$ cat src/rtl/plat_scroll_sched.sv
// Once-per-frame scroll scheduler for the platform position file: computes the
// scroll amount, walks every slot once, respawns fallen platforms, keeps score.
module plat_scroll_sched #(
    parameter int NUM_PLAT    = 16,
    parameter int SCREEN_H    = 480,
    parameter int FIELD_W     = 320,
    parameter int PLAT_W      = 40,
    parameter int SCROLL_LINE = 200,
    parameter int MAX_SCROLL  = 15
) (
    input  logic        Clk,
    input  logic        Reset_n,
    input  logic        frame_clk,
    input  logic        run,
    input  logic        restart,
    input  logic [9:0]  doodle_y,
    input  logic [3:0]  rd_idx,
    output logic [8:0]  rd_x,
    output logic [8:0]  rd_y,
    output logic [3:0]  doodle_pull,
    output logic        busy,
    output logic        update_done,
    output logic [19:0] score,
    output logic        game_over
);

    localparam logic [1:0] IDLE   = 2'd0;
    localparam logic [1:0] CALC   = 2'd1;
    localparam logic [1:0] UPDATE = 2'd2;
    localparam logic [1:0] DONE   = 2'd3;

    localparam logic [9:0]  SCREEN_H_V = 10'(SCREEN_H);
    localparam logic [9:0]  SCROLL_V   = 10'(SCROLL_LINE);
    localparam logic [9:0]  MAX_V      = 10'(MAX_SCROLL);
    localparam logic [8:0]  SPAN_V     = 9'(FIELD_W - PLAT_W);
    localparam logic [15:0] LFSR_SEED  = 16'hACE1;

    logic [1:0]  state_q, state_d;
    logic [3:0]  k_q, k_d;
    logic [3:0]  pull_q, pull_d;
    logic [19:0] score_q, score_d;
    logic        go_q, go_d;
    logic [15:0] lfsr_q, lfsr_d;
    logic [1:0]  sync_q, sync_d;
    logic        prev_q, prev_d;

    logic        tick;
    logic [9:0]  scroll_diff;
    logic [3:0]  calc_s;
    logic [20:0] score_sum;
    logic [8:0]  lfsr_l;
    logic [8:0]  spawn_x;
    logic [8:0]  x_arr [NUM_PLAT];
    logic [8:0]  y_arr [NUM_PLAT];

    // frame_clk is foreign to this domain; edge detect after two flops
    always_comb begin
        sync_d = {sync_q[0], frame_clk};
        prev_d = sync_q[1];
        tick   = sync_q[1] & ~prev_q & (state_q == IDLE) & run & ~restart;
    end

    always_comb begin
        lfsr_d = restart ? LFSR_SEED
                         : {lfsr_q[0] ^ lfsr_q[2] ^ lfsr_q[3] ^ lfsr_q[5], lfsr_q[15:1]};
        lfsr_l  = lfsr_q[8:0];
        spawn_x = (lfsr_l >= SPAN_V) ? (lfsr_l - SPAN_V) : lfsr_l;
    end

    always_comb begin
        scroll_diff = SCROLL_V - doodle_y;
        if (go_q || doodle_y >= SCREEN_H_V || doodle_y >= SCROLL_V) begin
            calc_s = 4'd0;
        end else if (scroll_diff > MAX_V) begin
            calc_s = 4'(MAX_SCROLL);
        end else begin
            calc_s = scroll_diff[3:0];
        end
    end

    always_comb begin
        state_d   = state_q;
        k_d       = k_q;
        pull_d    = pull_q;
        score_d   = score_q;
        go_d      = go_q;
        score_sum = {1'b0, score_q} + 21'(pull_q);
        if (restart) begin
            state_d = IDLE;
            k_d     = 4'd0;
            pull_d  = 4'd0;
            score_d = 20'd0;
            go_d    = 1'b0;
        end else begin
            case (state_q)
                IDLE: begin
                    if (tick) state_d = CALC;
                end
                CALC: begin
                    k_d = 4'd0;
                    if (doodle_y >= SCREEN_H_V) begin
                        go_d    = 1'b1;
                        pull_d  = 4'd0;
                        state_d = DONE;
                    end else begin
                        pull_d  = calc_s;
                        state_d = UPDATE;
                    end
                end
                UPDATE: begin
                    k_d = k_q + 4'd1;
                    if (k_q == 4'(NUM_PLAT - 1)) state_d = DONE;
                end
                DONE: begin
                    score_d = score_sum[20] ? 20'hFFFFF : score_sum[19:0];
                    state_d = IDLE;
                end
                default: state_d = IDLE;
            endcase
        end
    end

    always_ff @(posedge Clk or negedge Reset_n) begin
        if (!Reset_n) begin
            state_q <= IDLE;
            k_q     <= 4'd0;
            pull_q  <= 4'd0;
            score_q <= 20'd0;
            go_q    <= 1'b0;
            lfsr_q  <= LFSR_SEED;
            sync_q  <= 2'b00;
            prev_q  <= 1'b0;
        end else begin
            state_q <= state_d;
            k_q     <= k_d;
            pull_q  <= pull_d;
            score_q <= score_d;
            go_q    <= go_d;
            lfsr_q  <= lfsr_d;
            sync_q  <= sync_d;
            prev_q  <= prev_d;
        end
    end

    genvar gi;
    generate
        for (gi = 0; gi < NUM_PLAT; gi++) begin : g_slot
            localparam logic [8:0] X_INIT = 9'(16 * gi + 20);
            localparam logic [8:0] Y_INIT = 9'(30 * gi);

            logic [8:0] x_q, x_d;
            logic [8:0] y_q, y_d;
            logic [9:0] t;

            always_comb begin
                x_d = x_q;
                y_d = y_q;
                t   = {1'b0, y_q} + {6'd0, pull_q};
                if (restart) begin
                    x_d = X_INIT;
                    y_d = Y_INIT;
                end else if (state_q == UPDATE && k_q == 4'(gi)) begin
                    // a platform scrolled past the bottom wraps to the top at a fresh X
                    if (t >= SCREEN_H_V) begin
                        y_d = 9'(t - SCREEN_H_V);
                        x_d = spawn_x;
                    end else begin
                        y_d = t[8:0];
                    end
                end
            end

            always_ff @(posedge Clk or negedge Reset_n) begin
                if (!Reset_n) begin
                    x_q <= X_INIT;
                    y_q <= Y_INIT;
                end else begin
                    x_q <= x_d;
                    y_q <= y_d;
                end
            end

            assign x_arr[gi] = x_q;
            assign y_arr[gi] = y_q;
        end
    endgenerate

    assign rd_x        = x_arr[rd_idx];
    assign rd_y        = y_arr[rd_idx];
    assign doodle_pull = pull_q;
    assign busy        = (state_q != IDLE);
    assign update_done = (state_q == DONE);
    assign score       = score_q;
    assign game_over   = go_q;

endmodule

$ cat config.mk
export PLATFORM = ihp-sg13g2
export DESIGN_NAME = plat_scroll_sched
export DESIGN_NICKNAME = d
export VERILOG_FILES = /design/src/rtl/plat_scroll_sched.sv
export SDC_FILE = /design/constraint.sdc
export NUM_CORES = 1
export LEC_CHECK = 0
export BUFFER_PORTS_ARGS = -buffer_cell sg13g2_buf_4
export CAP_MARGIN = 40
export CELL_PAD_IN_SITES_DETAIL_PLACEMENT = 1
export CELL_PAD_IN_SITES_GLOBAL_PLACEMENT = 1
export CORE_MARGIN = 24
export CORE_UTILIZATION = 40
export CTS_CLUSTER_DIAMETER = 100
export CTS_CLUSTER_SIZE = 5
export DETAILED_ROUTE_END_ITERATION = 16
export PLACE_DENSITY_LB_ADDON = 0.1
export SLEW_MARGIN = 20
export SYNTH_ARGS = -nofsm -noshare
export SYNTH_HDL_FRONTEND = slang
export SYNTH_SLANG_ARGS = --single-unit
export TNS_END_PERCENT = 100
$ cat constraint.sdc
create_clock -name Clk -period 1.5 [get_ports Clk]
set_input_delay 0.15 -clock Clk [delete_from_list [all_inputs] [get_ports Clk]]
set_output_delay 0.15 -clock Clk [all_outputs]
set_load 0.1 [all_outputs]
## Word level (Yosys, flattened, before mapping)

Index checks and enable logic that the tools add are counted.

- Output and inout bits: 45
- Bits in registers: 338
- Input port bits: 19

- Add/sub/neg operators: 36
- Reductions and logical operators: 75
- Equality and inequality tests: 20
- Bitwise operators: 10
- $lt $le $gt $ge: 21
- Multiplexer cells: 122

Operator list:

| operator | count |
|---|---|
| 9-bit 2-to-1 mux | 101 |
| 10-bit by 9-bit greater-or-equal comparator with 1-bit output (second input constant) | 17 |
| 9-bit by 4-bit adder with 10-bit output | 16 |
| 9-bit subtractor (second input constant) | 17 |
| 9-bit binary-select mux with 4-bit select | 2 |
| 2-bit nonzero test | 36 |
| 20-bit 2-to-1 mux | 3 |
| 2-bit AND reduction | 18 |
| 4-bit == test (second input constant) | 8 |
| 4-bit 2-to-1 mux | 6 |
| 20-bit by 4-bit adder with 21-bit output | 1 |
| 4-bit by 3-bit == test with 1-bit output (second input constant) | 4 |
| 1-bit logical AND | 16 |
| 16-bit 2-to-1 mux | 1 |
| 10-bit by 8-bit greater-or-equal comparator with 1-bit output (second input constant) | 1 |
| 10-bit by 4-bit > comparator with 1-bit output (second input constant) | 1 |
| 8-bit by 10-bit subtractor with 10-bit output (first input constant) | 1 |
| 9-bit greater-or-equal comparator (second input constant) | 1 |
| 4-bit by 2-bit == test with 1-bit output (second input constant) | 2 |
| 2-bit case mux with 4 select lines | 1 |
| 4-bit case mux with 2 select lines | 1 |
| 2-bit 2-to-1 mux | 3 |
| 5-bit greater-or-equal comparator (second input constant) | 1 |
| 4-bit NOT with 5-bit output | 1 |
| 14 further kinds | 25 |

## Longest topological paths before layout

Gate-level depths: netlist of the first run.

- Word-level depth: 8
- Depth in mapped cells: 12
- Mapped depth without buffers: 7

## Worst setup path before layout of the first run

No wires, ideal clock.

- Path type: reg2reg
- Start: register pull_q[0] (netlist: doodle_pull[0])
- End: register g_slot[0].x_q[0]
- Buffers on the path: 4
- Cell stages (with the launch flop): 11
- Clock period less this slack: 1.784 ns
- Slack: -0.284 ns
- Arrival: 1.662 ns
- Cells stage by stage: dfrbpq_1 buf_16 buf_16 nand3_1 a221oi_1 a221oi_1 buf_4 o21ai_1 and2_1 buf_8 mux2_1

- Longest elaborated chain between the ends: 4

RTL lines:

| item | line | RTL |
|---|---|---|
| start, declared | 40 | `logic [3:0] pull_q, pull_d;` |
| start signal, assigned | 136 | `pull_q <= pull_d;` |
| 9-bit by 4-bit adder with 10-bit output | 158 | `t = {1'b0, y_q} + {6'd0, pull_q};` |
| 10-bit by 9-bit greater-or-equal comparator with 1-bit output | 164 | `if (t >= SCREEN_H_V) begin` |
| 2-bit nonzero test (no source line) | n/a |  |
| 2-bit AND reduction (no source line) | n/a |  |
| end signal, assigned | 175 | `x_q <= X_INIT;` |
| end signal, assigned | 178 | `x_q <= x_d;` |
| end, declared | 151 | `logic [8:0] x_q, x_d;` |

Every way passes these cells.
A chain may end at the register's enable or synchronous reset.

## Worst setup path in the final report of the first run

- Start: register pull_q[0] (netlist: doodle_pull[0])
- End: register g_slot[13].x_q[5]

- Longest elaborated chain between the ends: 4

RTL lines:

| item | line |
|---|---|
| 9-bit by 4-bit adder with 10-bit output | 158 |
| 10-bit by 9-bit greater-or-equal comparator with 1-bit output | 164 |
| 2-bit nonzero test (no source line) | n/a |
| 2-bit AND reduction (no source line) | n/a |
| end signal, assigned | 175 |
| end signal, assigned | 178 |
| end, declared | 151 |

Every way passes these cells.

==> key figures, run 1 <==
Clock tree
  • Clock transition at path regs: 0.02 ns
  • Max Buffers Root-to-Sink: 3
  • H-tree levels: 4
  • CTS Buf Count: 85
  • Clock Tree Root: buf_16
  • Clock Latency Late Sink: 0.35 ns
  • Clk sinks: 338
  • CTS tree: done

Critical path
  • Cells on worst reg2reg path: 11
  • CP peak stage delay: 0.29 ns
  • Crit path DAT: 1.88 ns
  • Crit-path most repeated cell: buf_8
  • Critical path class: register to register
  • Worst path slowest cell: a221oi_1
  • Crit-path max FO: 6
  • CP Capture Type: register
  • Worst setup SP type: register
  • Worst-path cell chain: buf_8 -> buf_8 -> a21o_1 -> a221oi_1 -> buf_2 -> nor2_2 -> a221oi_1 -> buf_8 -> buf_1 -> mux2_1 -> nor2_2
  • Worst endpoint required time: 1.73 ns

Logic synthesis
  • Yosys warns: 1
  • Area share of the largest cell type after synthesis: 41.4%
  • Area leader, netlist: dfrbpq_1
  • Most common cell in the netlist: dfrbpq_1
  • Sequential fraction of the synthesis area: 41.4%
  • Synth cell count leaders: dfrbpq_1 (338), nor2_1 (246), buf_1 (207)
  • Largest family of logic cells by synthesized area: simple AND/OR/NAND/NOR gates
  • Area contributors post-synth: dfrbpq_1 (41%), mux4_1 (8.3%), mux2_1 (5.5%)
  • Number of cells produced by synthesis: 2,452
  • Synth cell types: 39
  • Xor/xnor cell area share of the yosys netlist: 4.43%
  • Simple-Gate Fraction of Synth Area: 20.4%
  • Post-synthesis mux area share: 13.8%
  • Post-Syn Area: 40,000 um^2
  • Syn Area/Cell: 16.3 um^2
  • Top_reg_cell synth: dfrbpq_1
  • Area fraction in compound gates after synthesis: 9.94%
  • Post-Syn Nets: 2,471
  • Synth Register Bits: 338

Floorplanning
  • Io pins: 64
  • Core box area: 97,900 um^2
  • # rows: 82
  • Height of the die: 364 um
  • Die Width: 364 um
  • Die area: 133,000 um^2
  • Tap cell count: 0
  • Initial Utilization: 40.8%

Placed design
  • Gp weighted congestion: 0.470
  • PortBufs: 63
  • Cells after DPL: 2,665
  • Detailed placement HPWL: 76,000 um

GRT
  • Global Route Usage Sum: 9.67%
  • First-pass GRT wire length: 149,000 um
  • Number of global-route vias before repair: 19,900
  • Largest net degree at the start of global routing: 17
  • Antenna violations before repair: 0
  • Total gr overflow: 0

Timing
  • Fin crit share: 110%
  • Max Freq: 0.606 GHz
  • Setup violations, final: 118
  • Hold_ws: 0.0932 ns
  • Final hold violations: 0
  • Setup Skew: 0.0266 ns
  • Unrepaired setup endpoints after global routing: true
  • Final min period: 1.65 ns
  • Max_slew headroom: 87.3%
  • Tightest Pin Transition: 0.317 ns
  • Final worst slack: -0.149 ns
  • Pins over their fanout limit: 1
  • TNS Setup: -6.28 ns
  • Slew Limit Fails: 0

Finish
  • Area delta synth->final: 23.9%
  • Post-route insts no fill: 2,932
  • Net count reported at finish: 2,930
  • Share of cells above drive strength 1: 18.8%
  • Layout Utilization: 50.6%
  • Fillers: 6,317
  • Antenna diodes: 0

Power
  • Pwr/cell area: 552 nW/um^2
  • VDD IR max: 19,000 uV
  • Lkg Pwr: 3130 nW
  • Tot Pwr: 27.3 mW

Status
  • Failing checks: fanout limit, setup timing
  • Outcome: complete, but fails checks

Routing
  • Drt first pass iters: 5
  • Detailed-route wire length per cell: 34.1 um
  • DRC violations left: 0
  • Routed vias/inst: 6.40
  • Via count: 18,800
  • Final ANT Viol Nets: 0
  • Routed WL: 100,000 um
  • Initial DRC count: 794

Worst hold path
  • Worst hold path type: primary input to register
  • WHS Path Cells: 3

Job
  • Max_cap viols: 0
metal layers:
metal   GRT usage, %  up-vias  wire length (um)
Metal1             -     9572                 -
Metal2          22.5     8975             51800
Metal3          16.7      222             46800
Metal4        0.0381        2              1420
Metal5             0        -                 4
placed cells by master (no fill, tap or decap), types with 107 or more instances in the layout:
cell / n
a21oi_1: 123
dfrbpq_1: 298
buf_2: 107
buf_1: 428
nor2_1: 238
o21ai_1: 130
nand2_1: 151
inv_1: 107
buf_16: 110
mux2_1: 121
nor2b_1: 122
area by class of cell:
cell class              count  area (um^2)  share of cell area, %
inverters                 127          738                   1.49
repair buffers            709         7840                   15.8
multi-input cells        1650        19800                   40.0
clock buffers             107         4470                   9.03
flip-flops and latches    338        16600                   33.6
clock inverters             1         7.26                 0.0147
what timing repair did:
action | CTS | global route
pin swaps | 24 | 107
resized for setup | 48 | 179
setup buffers | 25 | 140
hold endpoints to repair | 3 | 1
hold buffers | 2 | 1
setup endpoints to repair | 62 | 218
final timing paths:
kind | slack, ns | from | end
max in group asynchronous | 0.43 | Reset_n | g_slot[5].x_q[6]
worst min register to register | 0.18 | sync_q[0] | sync_q[1]
worst min-delay path | 0.09 | doodle_y[9] | state_q[0]
min in group asynchronous | 0.43 | Reset_n | g_slot[4].y_q[5]
worst max-delay path | -0.15 | doodle_pull[0] | g_slot[13].x_q[5]
worst max register to register | -0.15 | doodle_pull[0] | g_slot[13].x_q[5]
state kept, by name (all words and copies together), names as in the netlist:
register,flops
lfsr_q,16
doodle_pull,4
state_q,2
k_q,4
prev_q,1
game_over,1
sync_q,2
score,20
g_slot.y_q,144
g_slot.x_q,144
report_power, final:
| group | switching (mW) | internal [mW] |
|---|---|---|
| logic | 0.991 | 0.806 |
| clock network | 3.77 | 9.43 |
| registers | 0.0373 | 12.3 |
| total | 4.80 | 22.5 |
worst max-delay path, delay by kind of cell, from the launching register on:
family                 cells  cell delay (ns)
DFF                        1             0.18
and+or+nand+nor            2             0.09
buffers and inverters      5             0.55
AOI/OAI and AO/OA          3             0.53
muxes                      1             0.18
logic make-up after synthesis:
| group | Yosys count |
|---|---|
| flops | 338 |
| compound gates | 388 |
| mux | 208 |
| xor+xnor | 122 |
| simple gates | 932 |
| buf+inv | 464 |
metrics by stage:
stage                     setup slack (ns)  area (um^2)
final                               -0.149        49500
after CTS                          -0.0605        47500
after global routing                -0.174        49500
after global placement              -0.167        42600
after detailed placement            -0.158        42600
after floorplan                    -0.0811        40200
(Power assumes the default switching activity.)
==> run 2: changes to the inputs <==
--- a/config.mk
+++ b/config.mk
@@ -5,6 +5,7 @@
 export SDC_FILE = /design/constraint.sdc
 export NUM_CORES = 1
 export LEC_CHECK = 0
+export ABC_CLOCK_PERIOD_IN_PS = 1500
 export BUFFER_PORTS_ARGS = -buffer_cell sg13g2_buf_4
 export CAP_MARGIN = 40
 export CELL_PAD_IN_SITES_DETAIL_PLACEMENT = 1
==> constraint.sdc (replaced) <==
create_clock -name Clk -period 1.5 [get_ports Clk]
set_input_delay 0.075 -clock Clk [delete_from_list [all_inputs] [get_ports Clk]]
set_output_delay 0.075 -clock Clk [all_outputs]
set_load 0.1 [all_outputs]
==> key figures, run 2 (synthesized netlist as in run 1, its figures left out) <==
Status
  • Outcome: complete, but fails checks (unchanged)
  • Failing checks: fanout limit, setup timing (unchanged)

Finish
  • Share of cells above drive strength 1: 18.7% (was 18.8%)
  • Area delta synth->final: 21.9% (was 23.9%)
  • Net count reported at finish: 2,837 (was 2,930)
  • Fillers: 6,357 (was 6,317)
  • Most common cell after layout, fill and taps aside: buf_1 (unchanged)
  • Antenna diodes: 0 (unchanged)
  • Most frequent cells in the layout: buf_1 (346), dfrbpq_1 (316), nor2_1 (239) (was buf_1 (428), dfrbpq_1 (298), nor2_1 (238))
  • Layout Utilization: 49.8% (was 50.6%)

Floorplanning
  • Die area: 133,000 um^2 (unchanged)
  • Core box area: 97,900 um^2 (unchanged)
  • Die Width: 364 um (unchanged)
  • Tap cell count: 0 (unchanged)
  • Height of the die: 364 um (unchanged)
  • Io pins: 64 (unchanged)
  • Initial Utilization: 40.8% (unchanged)
  • # rows: 82 (unchanged)

Timing
  • Final hold violations: 0 (unchanged)
  • Final min period: 1.58 ns (was 1.65 ns)
  • Max Freq: 0.632 GHz (was 0.606 GHz)
  • Fin crit share: 106% (was 110%)
  • Max_slew headroom: 84.5% (was 87.3%)
  • Tightest Pin Transition: 0.389 ns (was 0.317 ns)
  • Pins over their fanout limit: 1 (unchanged)
  • Slew Limit Fails: 0 (unchanged)
  • Final worst slack: -0.0830 ns (was -0.149 ns)
  • Setup Skew: 0.0268 ns (was 0.0266 ns)
  • Hold_ws: 0.0696 ns (was 0.0932 ns)
  • Unrepaired setup endpoints after global routing: true (unchanged)
  • TNS Setup: -2.33 ns (was -6.28 ns)
  • Setup violations, final: 70 (was 118)

Routing
  • WL Metal2: 51,000 um (was 51,800 um)
  • Drt first pass iters: 5 (unchanged)
  • Routed vias/inst: 6.52 (was 6.40)
  • Wire length on Metal3: 46,400 um (was 46,800 um)
  • Initial DRC count: 931 (was 794)
  • Routed WL: 99,400 um (was 100,000 um)
  • Detailed-route wire length per cell: 35.1 um (was 34.1 um)
  • Final ANT Viol Nets: 0 (unchanged)
  • DRC violations left: 0 (unchanged)
  • Metal4 wire len: 2060 um (was 1420 um)
  • Via count: 18,500 (was 18,800)

Critical path
  • Worst setup SP type: register (unchanged)
  • Worst endpoint required time: 1.71 ns (was 1.73 ns)
  • Crit-path max FO: 8 (was 6)
  • CP Capture Type: register (unchanged)
  • Critical path class: register to register (unchanged)
  • CP startpoint: doodle_pull[1] (was doodle_pull[0])
  • Crit path DAT: 1.79 ns (was 1.88 ns)
  • Reg2reg start: doodle_pull[1] (was doodle_pull[0])

Clock tree
  • Clk sinks: 338 (unchanged)
  • H-tree levels: 4 (unchanged)
  • Max Buffers Root-to-Sink: 3 (unchanged)
  • CTS tree: done (unchanged)
  • Clock transition at path regs: 0.02 ns (about the same)
  • CTS Buf Count: 85 (unchanged)
  • Clock Latency Late Sink: 0.35 ns (about the same)
  • Clock Tree Root: buf_16 (unchanged)

Placed design
  • Placement Setup Slack: -0.114 ns (was -0.158 ns)
  • Gp weighted congestion: 0.467 (was 0.470)
  • PortBufs: 63 (unchanged)
  • Detailed placement HPWL: 76,900 um (was 76,000 um)

Worst hold path
  • Worst hold path type: primary input to register (unchanged)
  • Hold Startpoint: doodle_y[2] (was doodle_y[9])

GRT
  • Number of global-route vias before repair: 19,500 (was 19,900)
  • First-pass GRT wire length: 148,000 um (was 149,000 um)
  • Global Route Usage Sum: 9.62% (was 9.67%)
  • Antenna violations before repair: 0 (unchanged)
  • Total gr overflow: 0 (unchanged)
  • Largest net degree at the start of global routing: 17 (unchanged)

Power
  • Pwr/cell area: 559 nW/um^2 (was 552 nW/um^2)
  • Tot Pwr: 27.2 mW (was 27.3 mW)
  • Lkg Pwr: 3180 nW (was 3130 nW)
  • VDD IR max: 10,300 uV (was 19,000 uV)

Job
  • Max_cap viols: 0 (unchanged)
[run 2: cell types whose count changed in the layout (fill, tap and decap cells not counted), sizes merged]
cell,delta
dlygate4sd3,+2
buf,-98
[run 2: report_power, final]
part | switching (mW) | internal, mW
clock network | 3.73 | 9.41
registers | 0.0437 | 12.3
logic | 0.978 | 0.760
[run 2: final cells by class]
| class | count | area (um^2) | area share (%) |
|---|---|---|---|
| multi-input combinational | 1650 | 19900 | 40.8 |
| sequential | 338 | 16600 | 34.1 |
| timing repair buffer | 616 | 7030 | 14.4 |
| clock buffer | 104 | 4450 | 9.14 |
| inverter | 127 | 737 | 1.51 |
| clock inverter | 1 | 7.26 | 0.0149 |
[run 2: worst paths after layout]
path | endpoint | slack, ns | depth (start not counted)
worst max-delay path | g_slot[3].x_q[8] | -0.08 | 11
worst min-delay path | doodle_pull[2] | 0.07 | 5
worst max register to register | g_slot[3].x_q[8] | -0.08 | 11
worst min register to register | sync_q[1] | 0.17 | 0
max in group asynchronous | score[5] | 0.88 | 4
min in group asynchronous | g_slot[0].x_q[8] | 0.09 | 2
[run 2: critical path, stage by stage (launching register included)]
cell and delay, ns:
dfrbpq_2 0.23, buf_2 0.10, buf_8 0.09, buf_8 0.08, buf_8 0.07, a21o_1 0.11, a221oi_1 0.17, or3_1 0.15
nand2_2 0.06, a21o_2 0.18, buf_16 0.11, mux2_1 0.13
[run 2: metrics by stage]
step | instances | area [um^2]
finish | 2836 | 48700
floorplan | 2452 | 40100
CTS | 2779 | 47200
global placement | 2645 | 42300
global route | 2836 | 48700
detailed placement | 2645 | 42300
[run 2: timing repair]
action | in CTS | in global routing
hold buffers | 4 | 1
endpoints found under the setup margin | 123 | 236
gates resized for setup | 31 | 190
setup buffers | 25 | 65
pin swaps | 32 | 103
endpoints found under the hold margin | 4 | 1
[run 2: layer usage]
metal   vias up  part of all wire [%]  track usage [%]
Metal1     9364                     -                -
Metal2     8861                    51             22.6
Metal4        4                   2.1           0.0381
Metal3      267                    47             16.4
Metal5        -                 0.057                0
==> run 3: changes to the inputs <==
--- a/config.mk
+++ b/config.mk
@@ -15,6 +15,7 @@
 export CTS_CLUSTER_DIAMETER = 100
 export CTS_CLUSTER_SIZE = 5
 export DETAILED_ROUTE_END_ITERATION = 16
+export HOLD_SLACK_MARGIN = 0.1
 export PLACE_DENSITY_LB_ADDON = 0.1
 export SLEW_MARGIN = 20
 export SYNTH_ARGS = -nofsm -noshare
==> constraint.sdc (replaced) <==
create_clock -name Clk -period 1.5 [get_ports Clk]
set_input_delay 0.3 -clock Clk [delete_from_list [all_inputs] [get_ports Clk]]
set_output_delay 0.3 -clock Clk [all_outputs]
set_load 0.1 [all_outputs]
==> key figures, run 3 (synthesized netlist as in run 1, its figures left out) <==
Power
  • Tot Pwr: 27.4 mW (was 27.2 mW)
  • Cell Int Power: 22.6 mW (was 22.5 mW)
  • VDD IR max: 10,000 uV (was 10,300 uV)
  • Pwr/cell area: 534 nW/um^2 (was 559 nW/um^2)
  • Register share of total power: 45.2% (was 45.3%)
  • Lkg Pwr: 3070 nW (was 3180 nW)
  • Gate power share: 7.0% (was 6.4%)
  • Sw Share: 17.4% (about the same)
  • P_sw: 4.76 mW (was 4.75 mW)
  • Clk pwr share: 47.9% (was 48.3%)

Floorplanning
  • Die area: 133,000 um^2 (unchanged)
  • # rows: 82 (unchanged)
  • Tap cell count: 0 (unchanged)
  • Io pins: 64 (unchanged)
  • Height of the die: 364 um (unchanged)
  • Initial Utilization: 40.8% (unchanged)
  • Die Width: 364 um (unchanged)
  • Core box area: 97,900 um^2 (unchanged)

GRT
  • Total gr overflow: 0 (unchanged)
  • Global Route Usage Sum: 10.4% (was 9.62%)
  • First-pass GRT wire length: 158,000 um (was 148,000 um)
  • Number of global-route vias before repair: 20,300 (was 19,500)
  • Antenna violations before repair: 0 (unchanged)
  • Largest net degree at the start of global routing: 17 (unchanged)

Timing
  • Final min period: 1.64 ns (was 1.58 ns)
  • Final hold violations: 0 (unchanged)
  • Fin crit share: 110% (was 106%)
  • Pins over their fanout limit: 1 (unchanged)
  • Setup Skew: 0.0105 ns (was 0.0268 ns)
  • TNS Setup: -9.58 ns (was -2.33 ns)
  • Unrepaired setup endpoints after global routing: true (unchanged)
  • Tightest Pin Transition: 0.422 ns (was 0.389 ns)
  • Max_slew headroom: 83.2% (was 84.5%)
  • Hold_ws: 0.200 ns (was 0.0696 ns)
  • Max Freq: 0.608 GHz (was 0.632 GHz)
  • Slew Limit Fails: 0 (unchanged)
  • Setup violations, final: 155 (was 70)
  • Final worst slack: -0.144 ns (was -0.0830 ns)

Routing
  • Detailed-route wire length per cell: 36.4 um (was 35.1 um)
  • Initial DRC count: 1,014 (was 931)
  • Via count: 19,100 (was 18,500)
  • Drt first pass iters: 5 (unchanged)
  • Routed vias/inst: 6.45 (was 6.52)
  • DRC violations left: 0 (unchanged)
  • Routed WL: 107,000 um (was 99,400 um)
  • Final ANT Viol Nets: 0 (unchanged)

Finish
  • Post-route insts no fill: 2,956 (was 2,836)
  • Net count reported at finish: 2,960 (was 2,837)
  • Antenna diodes: 0 (unchanged)
  • Share of cells above drive strength 1: 24.4% (was 18.7%)
  • Area delta synth->final: 28.2% (was 21.9%)
  • Fillers: 6,240 (was 6,357)
  • Most common cell after layout, fill and taps aside: buf_1 (unchanged)
  • Most frequent cells in the layout: buf_1 (396), dfrbpq_1 (252), nor2_1 (235) (was buf_1 (346), dfrbpq_1 (316), nor2_1 (239))

Critical path
  • Crit-path most repeated cell: buf_1 (was buf_8)
  • Worst path slowest cell: dfrbpq_2 (unchanged)
  • Worst setup SP type: register (unchanged)
  • Worst endpoint required time: 1.69 ns (was 1.71 ns)
  • Crit path DAT: 1.84 ns (was 1.79 ns)
  • CP Capture Type: register (unchanged)
  • CP peak stage delay: 0.21 ns (was 0.23 ns)
  • Crit-path max FO: 5 (was 8)
  • Critical path class: register to register (unchanged)
  • Worst-path cell chain: buf_8 -> buf_1 -> buf_8 -> nand3_1 -> a21o_1 -> a221oi_1 -> o21ai_1 -> buf_1 -> buf_1 -> buf_2 -> a21o_1 -> a221oi_1 (was buf_2 -> buf_8 -> buf_8 -> buf_8 -> a21o_1 -> a221oi_1 -> or3_1 -> nand2_2 -> a21o_2 -> buf_16 -> mux2_1)

Placed design
  • Cells after DPL: 2,693 (was 2,645)
  • Gp weighted congestion: 0.486 (was 0.467)
  • Placement Setup Slack: -0.166 ns (was -0.114 ns)
  • Detailed placement HPWL: 80,800 um (was 76,900 um)
  • PortBufs: 63 (unchanged)

Clock tree
  • Clock transition at path regs: 0.02 ns (about the same)
  • H-tree levels: 4 (unchanged)
  • Clk sinks: 338 (unchanged)
  • CTS tree: done (unchanged)
  • Max Buffers Root-to-Sink: 3 (unchanged)
  • Clock Tree Root: buf_16 (unchanged)
  • CTS Buf Count: 85 (unchanged)
  • Clock Latency Late Sink: 0.34 ns (was 0.35 ns)

Job
  • Max_cap viols: 0 (unchanged)

Status
  • Failing checks: fanout limit, setup timing (unchanged)
  • Outcome: complete, but fails checks (unchanged)

Worst hold path
  • Worst hold path type: register to register (was primary input to register)
[run 3: cell count changes in the layout (fill, tap and decap cells not counted), moves of 14 or more]
cell,change
buf_16,+16
buf_4,-14
dfrbpq_2,+64
buf_2,+23
a21oi_2,+15
a21oi_1,-15
dfrbpq_1,-64
inv_2,+21
inv_1,-30
buf_8,+49
buf_1,+50
[run 3: final cells by class]
class	instances	area (um^2)	share of cell area (%)
inverter	127	831	1.62
multi-input combinational	1650	20000	39.1
clock buffer	101	4430	8.64
timing repair buffer	739	9230	18.0
clock inverter	1	7.26	0.0142
sequential	338	16700	32.6
[run 3: what timing repair did]
action / in CTS / in global routing
endpoints found under the hold margin: 1 / 0
setup endpoints to repair: 169 / 266
pin swaps: 69 / 123
setup buffers: 121 / 81
hold buffers: 1 / 0
gates resized for setup: 269 / 175
[run 3: worst paths after layout]
check / slack (ns) / depth (start not counted) / end / start
setup / recovery: -0.14 / 12 / g_slot[14].y_q[5] / doodle_pull[0]
hold / removal: 0.20 / 0 / sync_q[1] / sync_q[0]
setup reg to reg: -0.14 / 12 / g_slot[14].y_q[5] / doodle_pull[0]
hold reg to reg: 0.20 / 0 / sync_q[1] / sync_q[0]
max in group asynchronous: 0.68 / 4 / g_slot[6].x_q[3] / Reset_n
min in group asynchronous: 0.33 / 2 / g_slot[0].x_q[5] / Reset_n
[run 3: power by group through the flow]
stage               combinational, mW  clock [mW]  sequential, mW
finish                           1.90        13.1            12.4
detailed placement               1.63           0            12.4
global placement                 1.60           0            12.4
CTS                              1.82        13.2            12.4
global route                     2.03        13.6            12.4
floorplan                        1.03           0            12.4
[run 3: stage by stage]
step           cell area [um^2]  utilization (%)
3_3_place_gp              43000             43.9
4_1_cts                   49900             51.0
2_1_floorplan             40500                -
5_1_grt                   51200             52.3
3_5_place_dp              43000             43.9
6_report                  51200             52.3
[run 3: critical path, delay by kind of cell (launching register included)]
family | cells | cell delay [ns]
compound gates | 5 | 0.71
buf+inv | 6 | 0.51
flops | 1 | 0.21
simple gates | 1 | 0.06
[run 3: metal layers]
metal / GRT usage [%] / routed length [um] / vias up / share of wire [%]
Metal1: - / - / 9632 / -
Metal2: 23.9 / 54800 / 9134 / 51
Metal3: 17.9 / 50300 / 306 / 47
Metal4: 0.381 / 2290 / 6 / 2.1
Metal5: 0 / 36 / - / 0.033
